`config.mk`:
```
export PLATFORM = ihp-sg13g2
export DESIGN_NAME = multicycle_controller
export DESIGN_NICKNAME = d
export VERILOG_FILES = /design/src/rtl/multicycle_controller.sv
export SDC_FILE = /design/constraint.sdc
export NUM_CORES = 1
export LEC_CHECK = 0
export BUFFER_PORTS_ARGS = -buffer_cell sg13g2_buf_2
export CAP_MARGIN = 20
export CORE_MARGIN = 20
export CORE_UTILIZATION = 40
export CTS_BUF_LIST = sg13g2_buf_8
export DETAILED_ROUTE_END_ITERATION = 8
export SLEW_MARGIN = 40
export SYNTH_ARGS = -nofsm -noshare
export SYNTH_HDL_FRONTEND = slang
export SYNTH_SLANG_ARGS = --single-unit
```
`constraint.sdc`:
```
create_clock -name clk -period 1.66 [get_ports clk]
set_input_delay 0.083 -clock clk [delete_from_list [all_inputs] [get_ports clk]]
set_output_delay 0.083 -clock clk [all_outputs]
set_load 0.01 [all_outputs]
```
`src/rtl/multicycle_controller.sv`:
```
// Multi-cycle CPU control FSM: sequences fetch, decode, execute, memory and
// writeback over a shared ALU and unified memory. Memory states stall on
// mem_ready, and a wait of TIMEOUT cycles or an unknown opcode parks the
// machine in ILLEGAL with a sticky fault until reset.
module multicycle_controller #(
  parameter int         TIMEOUT  = 16,
  parameter logic [5:0] JR_FUNCT = 6'b001000
) (
  input  logic       clk,
  input  logic       reset,
  input  logic [5:0] opcode,
  input  logic [5:0] functi,
  input  logic       zero,
  input  logic       mem_ready,
  output logic       pc_write,
  output logic       instr_or_data,
  output logic       mem_read,
  output logic       memory_write,
  output logic       ir_write,
  output logic [1:0] memory_to_register,
  output logic [1:0] register_destination,
  output logic       register_write,
  output logic       alu_src_a,
  output logic [1:0] alu_src_b,
  output logic [1:0] alu_operation,
  output logic [1:0] pc_source,
  output logic       fault,
  output logic [3:0] state
);

  localparam int CW = $clog2(TIMEOUT) + 1;

  typedef enum logic [3:0] {
    FETCH   = 4'd0,
    DECODE  = 4'd1,
    MEMADR  = 4'd2,
    MEMRD   = 4'd3,
    MEMWB   = 4'd4,
    MEMWR   = 4'd5,
    EXEC_R  = 4'd6,
    RWB     = 4'd7,
    EXEC_I  = 4'd8,
    EXEC_SI = 4'd9,
    IWB     = 4'd10,
    BRANCH  = 4'd11,
    JUMP    = 4'd12,
    JAL     = 4'd13,
    JR      = 4'd14,
    ILLEGAL = 4'd15
  } state_t;

  state_t         st, nxt;
  logic [CW-1:0]  cnt;
  logic           fault_q;
  logic           waiting;
  logic           expired;

  // States that wait on the memory handshake and are subject to the timeout.
  assign waiting = (st == FETCH) || (st == MEMRD) || (st == MEMWR);
  // Last permitted wait cycle: cnt counts cycles already spent without ready.
  assign expired = (cnt == CW'(TIMEOUT - 1));

  assign state = st;
  assign fault = fault_q;

  // State register.
  always_ff @(posedge clk) begin
    if (reset) st <= FETCH;
    else       st <= nxt;
  end

  // Wait counter: restarts whenever the state changes, counts stalled cycles.
  always_ff @(posedge clk) begin
    if (reset)                      cnt <= '0;
    else if (nxt != st)             cnt <= '0;
    else if (waiting && !mem_ready) cnt <= cnt + 1'b1;
  end

  // Sticky fault: set on any transition into ILLEGAL, cleared only by reset.
  always_ff @(posedge clk) begin
    if (reset)              fault_q <= 1'b0;
    else if (nxt == ILLEGAL) fault_q <= 1'b1;
  end

  // Next-state and control decode; every output defaults to inactive.
  always_comb begin
    nxt                  = st;
    pc_write             = 1'b0;
    instr_or_data        = 1'b0;
    mem_read             = 1'b0;
    memory_write         = 1'b0;
    ir_write             = 1'b0;
    memory_to_register   = 2'b00;
    register_destination = 2'b00;
    register_write       = 1'b0;
    alu_src_a            = 1'b0;
    alu_src_b            = 2'b00;
    alu_operation        = 2'b00;
    pc_source            = 2'b00;
    case (st)
      FETCH: begin
        mem_read  = 1'b1;
        alu_src_b = 2'b01;
        if (mem_ready) begin
          ir_write = 1'b1;
          pc_write = 1'b1;
          nxt      = DECODE;
        end else if (expired) begin
          nxt = ILLEGAL;
        end
      end
      DECODE: begin
        // Precompute the branch target into ALUOut while dispatching.
        alu_src_b = 2'b11;
        case (opcode)
          6'b000000: nxt = (functi == JR_FUNCT) ? JR : EXEC_R;
          6'b000001,
          6'b000010: nxt = MEMADR;
          6'b000011: nxt = EXEC_I;
          6'b000100: nxt = EXEC_SI;
          6'b000101: nxt = BRANCH;
          6'b000111: nxt = JUMP;
          6'b001000: nxt = JAL;
          default:   nxt = ILLEGAL;
        endcase
      end
      MEMADR: begin
        alu_src_a = 1'b1;
        alu_src_b = 2'b10;
        nxt       = (opcode == 6'b000001) ? MEMRD : MEMWR;
      end
      MEMRD: begin
        mem_read      = 1'b1;
        instr_or_data = 1'b1;
        if (mem_ready)    nxt = MEMWB;
        else if (expired) nxt = ILLEGAL;
      end
      MEMWB: begin
        register_write     = 1'b1;
        memory_to_register = 2'b01;
        nxt                = FETCH;
      end
      MEMWR: begin
        memory_write  = 1'b1;
        instr_or_data = 1'b1;
        if (mem_ready)    nxt = FETCH;
        else if (expired) nxt = ILLEGAL;
      end
      EXEC_R: begin
        alu_src_a     = 1'b1;
        alu_operation = 2'b10;
        nxt           = RWB;
      end
      RWB: begin
        register_write       = 1'b1;
        register_destination = 2'b01;
        nxt                  = FETCH;
      end
      EXEC_I: begin
        alu_src_a = 1'b1;
        alu_src_b = 2'b10;
        nxt       = IWB;
      end
      EXEC_SI: begin
        alu_src_a     = 1'b1;
        alu_src_b     = 2'b10;
        alu_operation = 2'b01;
        nxt           = IWB;
      end
      IWB: begin
        register_write = 1'b1;
        nxt            = FETCH;
      end
      BRANCH: begin
        alu_src_a     = 1'b1;
        alu_operation = 2'b01;
        pc_source     = 2'b01;
        pc_write      = zero;
        nxt           = FETCH;
      end
      JUMP: begin
        pc_source = 2'b10;
        pc_write  = 1'b1;
        nxt       = FETCH;
      end
      JAL: begin
        // PC already holds PC+4 from fetch, so it is the link value.
        pc_source            = 2'b10;
        pc_write             = 1'b1;
        register_write       = 1'b1;
        register_destination = 2'b10;
        memory_to_register   = 2'b10;
        nxt                  = FETCH;
      end
      JR: begin
        pc_source = 2'b11;
        pc_write  = 1'b1;
        nxt       = FETCH;
      end
      ILLEGAL: nxt = ILLEGAL;
      default: nxt = ILLEGAL;
    endcase
  end

endmodule

```
==> impl_metrics.env, run 1 <==
export IMPL_worst_setup_path_type="flip-flop to flip-flop"
export IMPL_p_leak_uw=0.1593
export IMPL_synth_flop_cell="dfrbpq_1"
export IMPL_cp_data_arrival_time_ps=1520
export IMPL_critPathRequiredTime_ps=1670
export IMPL_totalNegativeSetupSlack_ps=0
export IMPL_root_buffer="buf_8"
export IMPL_reg2reg_from="state[1]$_SDFF_PP0_"
export IMPL_synth_common_cells="o21ai_1, and2_1, nand2_1, nor2_1"
export IMPL_final_nets=241
export IMPL_slew_violations=0
export IMPL_finalCriticalPeriod_ps=1511
export IMPL_ys_seq_area_share_pct=23.42
export IMPL_tap_cells=0
export IMPL_gp_congestion=0.5392
export IMPL_die_area_um2=12620
export IMPL_dp_cells=220
export IMPL_worstSetupEndpointType="flip-flop"
export IMPL_firstDrtPassIters=4
export IMPL_vias=1309
export IMPL_crit_start="state[1]$_SDFF_PP0_"
export IMPL_wl_metal4_um=75
export IMPL_yosysTopAreaCellShare_pct=23.42
export IMPL_wl_metal2_mm=2.634
export IMPL_hold_viol_final=0
export IMPL_period_share_pct=91.03
export IMPL_htree_levels=1
export IMPL_avgSynthCellArea_um2=12.23
export IMPL_worstHoldPathType="input port to flip-flop"
export IMPL_rr_endpoint="cnt[3]$_SDFFE_PP0P_"
export IMPL_wl_per_cell_um=22.23
export IMPL_postRouteAntennaNets=0
export IMPL_yosysMostFrequentCell="o21ai_1"
export IMPL_dp_hpwl_mm=4.283
export IMPL_ctsHoldBuffers=0
export IMPL_diodes=0
export IMPL_die_h_um=112.3
export IMPL_syn_cell_area_um2=2092
export IMPL_yosysTopAreaCell="dfrbpq_1"
export IMPL_synth_seq_cells=10
export IMPL_metal3_length_mm=2.247
export IMPL_wl_mm=4.957
export IMPL_drv_cap=0
export IMPL_worst_setup_path_start_kind="flip-flop"
export IMPL_tightest_slew_ps=264.5
export IMPL_die_w_um=112.3
export IMPL_synth_warnings=1
export IMPL_syn_inst=171
export IMPL_initial_core_util_pct=42.70
export IMPL_cts_setup_buffers=0
export IMPL_grt_pass1_wl_mm=8.078
export IMPL_slew_headroom_pct=89.45
export IMPL_grt_max_degree=9
export IMPL_grt_usage_pct=5.639
export IMPL_ys_top_cells_by_area="dfrbpq_1, o21ai_1, and2_1"
export IMPL_ff2ff_setup_slack_ps=150
export IMPL_num_io_pins=38
export IMPL_grt_pass1_vias=1348
export IMPL_finalNonFillerCells=223
export IMPL_drv_fanout=0
export IMPL_peakVddDrop_uv=7577
export IMPL_dpl_cell_area_um2=2451
export IMPL_dp_slack_ps=168.1
export IMPL_yosysUniqueCellTypes=32
export IMPL_status="finished clean"
export IMPL_cts_max_path_buffers=2
export IMPL_drc=0
export IMPL_setup_slack_ps=148.8
export IMPL_final_core_util_pct=51.48
export IMPL_timing_fmax_ghz=0.6617
export IMPL_area_growth_pct=20.56
export IMPL_cts_sinks=10
export IMPL_core_um2=4899
export IMPL_ctsResizeCount=0
export IMPL_critPathCapture="cnt[3]$_SDFFE_PP0P_"
export IMPL_rsz0062_at_grt="no"
export IMPL_drtIter0Drc=89
export IMPL_clk_pin_slew_ps=20
export IMPL_design_area_um2=2522
export IMPL_tritoncts="done"
export IMPL_path_max_fanout=8
export IMPL_numCtsBuffers=3
export IMPL_clk_latency_ps=120
export IMPL_reg2reg_depth=7
export IMPL_drt_vias_per_instance=5.870
export IMPL_cellPowerDensity_nw_per_um2=714.8
export IMPL_std_cell_rows=18
export IMPL_portBuffers=37
export IMPL_grt_overflow=0
export IMPL_finalSetupViolations=0
export IMPL_layout_drive_gt1_share_pct=20.18
export IMPL_antenna_found_initial=0
export IMPL_finalClockSkew_ps=0.9014
-- final cells by class --
cell class	count	area, um^2
Fill cell	298	2377
Sequential cell	10	489.9
Multi-Input combinational cell	142	1408
Timing Repair Buffer	52	448.2
Clock buffer	3	70.76
Tie cell	10	72.58
Inverter	6	32.66
-- report_power, final --
part           total (uW)  switching, uW  internal [uW]
logic                1160            681            476
clock network         192           59.4            133
registers             454           54.4            399
-- per-layer routing --
metal / up-vias / global-route usage (%) / share of wire, %
Metal1: 704 / - / -
Metal2: 584 / 14.55 / 53
Metal3: 21 / 8.771 / 45
Metal4: 0 / 0 / 1.5
Metal5: - / 0 / 0
-- worst min path at each step --
stage                          endpoint  cells past startpoint  slack [ps]  startpoint
floorplan           state[1]$_SDFF_PP0_                      1         140       reset
global placement    state[1]$_SDFF_PP0_                      2         230       reset
detailed placement  state[1]$_SDFF_PP0_                      2         230       reset
CTS                 state[1]$_SDFF_PP0_                      2         100       reset
global route        state[1]$_SDFF_PP0_                      2         110       reset
finish              state[1]$_SDFF_PP0_                      2         100       reset
-- cell usage in the layout (no fill, tap or decap) --
master	netlist	final
nand2b_1	6	6
mux2_1	1	1
xor2_1	5	5
a21oi_1	10	10
or2_1	5	5
nand2_1	13	13
nor4_1	6	6
dfrbpq_1	10	10
or3_1	4	4
or4_1	2	2
tiehi	1	10
inv_1	6	6
a221oi_1	2	2
nand3b_1	5	5
buf_8	3	3
and2_1	13	13
nor3_1	8	8
nand2b_2	1	1
buf_2	2	39
buf_1	5	13
a21o_1	2	2
nand3_1	10	10
nand4_1	2	2
o21ai_1	18	18
nor4_2	1	1
nor2b_1	5	5
a22oi_1	4	4
nor3_2	1	1
nor2_1	13	13
xnor2_1	2	2
and3_1	3	3
-- critical path: stages, from the launching register on --
cell      delay (ps)
dfrbpq_1         260
buf_1            200
inv_1            100
mux2_1           130
o21ai_1          140
o21ai_1          140
a221oi_1         280
and2_1           140
-- sequential cells by signal, indices dropped and copies added, names as in the netlist --
| register | count |
|---|---|
| state | 4 |
| fault | 1 |
| cnt | 5 |
-- logic make-up after synthesis --
group	share of synthesized area, %
multiplexers	0.8674
AO/OA/AOI/OAI	16.82
XOR/XNOR	4.857
buffers and inverters	8.934
other	0.3469
AND/OR/NAND/NOR	44.76
flip-flops	23.42
-- per-stage QoR --
stage	total power, uW	hold slack [ps]
global placement	1601	229.7
global route	1948	110.7
CTS	1807	100.5
detailed placement	1608	232.9
finish	1803	102.9
floorplan	1300	138.9
(Power assumes the default switching activity.)
==> run 2, diff against run 1 <==
BUFFER_PORTS_ARGS = not set   (was -buffer_cell sg13g2_buf_2)
CORE_UTILIZATION = 45   (was 40)
DONT_BUFFER_PORTS = 1   (was not set)
==> run 2 against run 1 <==
Against the previous run:
- register-to-register slack hardly changed
- global-route usage hardly changed
- via count is 2.3% lower
- setup slack worse by 12 ps
- utilization is 0.58 points lower
==> impl_metrics.env, run 2 (synthesized netlist as in run 1, its figures left out) <==
export IMPL_status="finished clean"
export IMPL_antenna_found_initial=0
export IMPL_grt_pass1_vias=1196
export IMPL_drv_cap=0
export IMPL_firstDrtPassIters=4
export IMPL_drt_vias_per_instance=6.732
export IMPL_final_nets=208
export IMPL_std_cell_rows=17
export IMPL_slew_violations=0
export IMPL_finalCriticalPeriod_ps=1523
export IMPL_critPathRequiredTime_ps=1660
export IMPL_cellPowerDensity_nw_per_um2=769.0
export IMPL_postRouteAntennaNets=0
export IMPL_p_leak_uw=0.1411
export IMPL_finalSetupViolations=0
export IMPL_clk_pin_slew_ps=20
export IMPL_grt_pass1_wl_mm=7.747
export IMPL_diodes=0
export IMPL_cts_setup_buffers=0
export IMPL_worstHoldPathType="input port to flip-flop"
export IMPL_worst_setup_path_start_kind="flip-flop"
export IMPL_slew_headroom_pct=88.32
export IMPL_clk_latency_ps=120
export IMPL_worstSetupEndpointType="flip-flop"
export IMPL_top_register="cnt"
export IMPL_root_buffer="buf_8"
export IMPL_mostFrequentLayoutCells="o21ai_1, buf_1, nand2_1, nor2_1, and2_1"
export IMPL_wl_per_cell_um=25.23
export IMPL_grt_overflow=0
export IMPL_vias=1279
export IMPL_ctsResizeCount=0
export IMPL_initial_core_util_pct=48.10
export IMPL_dp_slack_ps=202.9
export IMPL_rsz0062_at_grt="no"
export IMPL_timing_fmax_ghz=0.6565
export IMPL_peakVddDrop_uv=5966
export IMPL_design_area_um2=2214
export IMPL_tap_cells=0
export IMPL_grt_max_degree=9
export IMPL_wl_mm=4.793
export IMPL_cts_max_path_buffers=2
export IMPL_finalClockSkew_ps=0.8771
export IMPL_period_share_pct=91.77
export IMPL_ctsHoldBuffers=0
export IMPL_layout_drive_gt1_share_pct=3.684
export IMPL_gp_congestion=0.5505
export IMPL_wl_metal4_um=208
export IMPL_wl_metal2_mm=2.423
export IMPL_die_w_um=108.2
export IMPL_area_growth_pct=5.811
export IMPL_core_um2=4349
export IMPL_largest_reg_flops=5
export IMPL_cp_data_arrival_time_ps=1530
export IMPL_drc=0
export IMPL_hold_viol_final=0
export IMPL_holdWs_ps=15.55
export IMPL_grt_usage_pct=5.677
export IMPL_metal3_length_mm=2.144
export IMPL_dp_hpwl_mm=4.033
export IMPL_setup_slack_ps=136.7
export IMPL_num_io_pins=38
export IMPL_drtIter0Drc=146
export IMPL_die_area_um2=11700
export IMPL_totalNegativeSetupSlack_ps=0
export IMPL_tritoncts="done"
export IMPL_htree_levels=1
export IMPL_worst_setup_path_type="flip-flop to flip-flop"
export IMPL_portBuffers=0
export IMPL_tightest_slew_ps=292.8
export IMPL_path_max_fanout=8
export IMPL_final_core_util_pct=50.90
export IMPL_dpl_cell_area_um2=2143
export IMPL_cts_sinks=10
export IMPL_die_h_um=108.2
export IMPL_numCtsBuffers=3
export IMPL_drv_fanout=0
## run 2: worst paths after layout
kind | from | endpoint | slack, ps | cells past startpoint
min reg2reg | fault$_SDFFE_PP0P_ | fault$_SDFFE_PP0P_ | 320 | 2
min | reset | state[1]$_SDFF_PP0_ | 20 | 1
max | state[2]$_SDFF_PP0_ | cnt[1]$_SDFFE_PP0P_ | 140 | 8
max reg2reg | state[2]$_SDFF_PP0_ | cnt[1]$_SDFFE_PP0P_ | 140 | 8
## run 2: report_power, final
part	total, uW	internal, uW	switching, uW
Clock	191	133	58.3
Combinational	1050	381	673
Sequential	458	399	58.3
Total	1700	913	789
## run 2: layer usage
metal / GRT usage [%] / vias up / share of wire [%]
Metal4: 0.08091 / 3 / 4.3
Metal2: 14.89 / 590 / 51
Metal3: 8.578 / 49 / 45
Metal5: 0 / - / 0.33
Metal1: - / 637 / -
## run 2: area by class of cell
| class | instances | area (um^2) |
|---|---|---|
| tie cells | 10 | 72.58 |
| fillers | 265 | 2136 |
| clock buffers | 3 | 70.76 |
| flip-flops and latches | 10 | 489.9 |
| repair buffers | 19 | 139.7 |
| multi-input cells | 142 | 1408 |
| inverters | 6 | 32.66 |
## run 2: per-stage QoR
step	total power [uW]	instances
after floorplan	1300	180
after global placement	1470	187
after detailed placement	1493	187
after CTS	1694	190
after global routing	1849	190
final	1702	190
## run 2: critical path: stages (launching register included)
cell	delay, ps
dfrbpq_1	250
buf_1	180
buf_1	110
nor2_1	60
nor2b_1	100
o21ai_1	70
nand3_1	260
nor4_1	220
and2_1	140
==> run 3, diff against run 2 <==
clock period = 1.6 ns   (was 1.66 ns; I/O delays follow)
==> run 3 against run 2 <==
Against the previous run:
- clock skew about the same
- hold slack worse by 1.8 ps
- highest routed layer is now Metal4
- first-iteration DRC count decreased by 55%
==> impl_metrics.env, run 3 (synthesized netlist as in run 1, its figures left out) <==
export IMPL_ff2ff_setup_slack_ps=120
export IMPL_diodes=0
export IMPL_finalClockSkew_ps=1.250
export IMPL_crit_cells=7
export IMPL_p_leak_uw=0.1368
export IMPL_cts_max_path_buffers=2
export IMPL_worst_setup_path_type="flip-flop to flip-flop"
export IMPL_finalNonFillerCells=191
export IMPL_totalNegativeSetupSlack_ps=0
export IMPL_hold_viol_final=0
export IMPL_setup_slack_ps=121.6
export IMPL_grt_usage_pct=5.608
export IMPL_reg2reg_depth=7
export IMPL_grt_pass1_vias=1236
export IMPL_gp_congestion=0.5518
export IMPL_hold_path_depth=1
export IMPL_antenna_found_initial=0
export IMPL_top_register="cnt"
export IMPL_timing_fmax_ghz=0.6764
export IMPL_initial_core_util_pct=48.10
export IMPL_dp_slack_ps=140.7
export IMPL_clk_pin_slew_ps=20
export IMPL_finalCriticalPeriod_ps=1478
export IMPL_numCtsBuffers=3
export IMPL_drc=0
export IMPL_rr_endpoint="cnt[1]$_SDFFE_PP0P_"
export IMPL_grt_pass1_wl_mm=7.581
export IMPL_critPathRequiredTime_ps=1610
export IMPL_ctsResizeCount=0
export IMPL_area_growth_pct=7.025
export IMPL_std_cell_rows=17
export IMPL_grt_overflow=0
export IMPL_rsz0062_at_grt="no"
export IMPL_crit_buf_inv=2
export IMPL_mostFrequentLayoutCells="o21ai_1, buf_1, nand2_1, nor2_1, and2_1"
export IMPL_drv_fanout=0
export IMPL_die_area_um2=11700
export IMPL_vias=1211
export IMPL_critPathSlowestCell="dfrbpq_1"
export IMPL_drv_cap=0
export IMPL_grt_max_degree=9
export IMPL_crit_family="compound AO/OA/AOI/OAI gates"
export IMPL_path_cells="buf_2 > buf_1 > nand2_1 > o21ai_1 > o21ai_1 > a221oi_1 > and2_1"
export IMPL_cts_setup_buffers=0
export IMPL_root_buffer="buf_8"
export IMPL_wl_per_cell_um=24.22
export IMPL_cellPowerDensity_nw_per_um2=792.7
export IMPL_power_uw=1775
export IMPL_portBuffers=0
export IMPL_final_common_cell="o21ai_1"
export IMPL_worstHoldPathType="input port to flip-flop"
export IMPL_dp_hpwl_mm=3.893
export IMPL_cts_sinks=10
export IMPL_worstHoldStart="reset"
export IMPL_min_to="state[1]$_SDFF_PP0_"
export IMPL_period_share_pct=92.40
export IMPL_crit_path_frequent_cell="o21ai_1"
export IMPL_cp_data_arrival_time_ps=1490
export IMPL_num_io_pins=38
export IMPL_largest_reg_flops=5
export IMPL_core_um2=4349
export IMPL_die_h_um=108.2
export IMPL_tritoncts="done"
export IMPL_tightest_slew_ps=253.0
export IMPL_status="finished clean"
export IMPL_ctsHoldBuffers=0
export IMPL_postRouteAntennaNets=0
export IMPL_layout_drive_gt1_share_pct=4.712
export IMPL_path_max_fanout=8
export IMPL_max_stage_delay_ps=280
export IMPL_wl_mm=4.626
export IMPL_worst_setup_path_start_kind="flip-flop"
export IMPL_slew_headroom_pct=89.91
export IMPL_firstDrtPassIters=4
export IMPL_final_nets=209
export IMPL_finalSetupViolations=0
export IMPL_worstSetupEndpointType="flip-flop"
export IMPL_tap_cells=0
export IMPL_reg2reg_from="state[0]$_SDFF_PP0_"
export IMPL_drtIter0Drc=66
export IMPL_die_w_um=108.2
export IMPL_peakVddDrop_uv=6490
export IMPL_dp_cells=188
export IMPL_drt_vias_per_instance=6.340
export IMPL_slew_violations=0
export IMPL_htree_levels=1
export IMPL_clk_latency_ps=120
[run 3: cell count changes in the layout (fill, tap and decap cells not counted)]
cell   change
buf_8      +1
buf_1      -1
buf_2      +1
[run 3: per-layer routing]
layer	up-vias	global-route usage, %	wire [um]
Metal1	637	-	-
Metal2	560	14.40	2404
Metal3	14	8.758	2158
Metal4	0	0	63
Metal5	-	0	0
[run 3: area by class of cell]
cell class | count | area [um^2]
clock buffers | 3 | 70.76
fillers | 280 | 2110
inverters | 6 | 32.66
multi-input cells | 142 | 1408
flip-flops and latches | 10 | 489.9
tie cells | 10 | 72.58
repair buffers | 20 | 165.1
[run 3: worst max-delay path by stage]
stage | startpoint | to | slack, ps
after CTS | state[0]$_SDFF_PP0_ | cnt[2]$_SDFFE_PP0P_ | 130
after detailed placement | state[0]$_SDFF_PP0_ | cnt[2]$_SDFFE_PP0P_ | 140
after global routing | state[0]$_SDFF_PP0_ | cnt[1]$_SDFFE_PP0P_ | 20
after global placement | state[0]$_SDFF_PP0_ | cnt[1]$_SDFFE_PP0P_ | 210
after floorplan | state[0]$_SDFF_PP0_ | cnt[3]$_SDFFE_PP0P_ | 410
final | state[0]$_SDFF_PP0_ | cnt[1]$_SDFFE_PP0P_ | 120
[run 3: worst register-to-register path, delay by kind of cell, from the launching register on]
family                 cells  stage delay (ps)
AO/OA/AOI/OAI              3              540
buffers and inverters      2              330
flip-flops                 1              280
AND/OR/NAND/NOR            2              210
[run 3: power by group]
part	switching [uW]	total [uW]	internal, uW
sequential	77.1	491	414
combinational	663	1080	422
clock	60.6	198	138
total	801	1770	974
[run 3: metrics by stage]
step                      cell area (um^2)  hold slack [ps]  utilization, %
after global placement                2168            142.6           49.85
after CTS                             2239            12.31           51.48
after floorplan                       2157            135.9               -
final                                 2239            13.73           51.48
after global routing                  2239            11.84           51.48
after detailed placement              2168            144.4           49.85
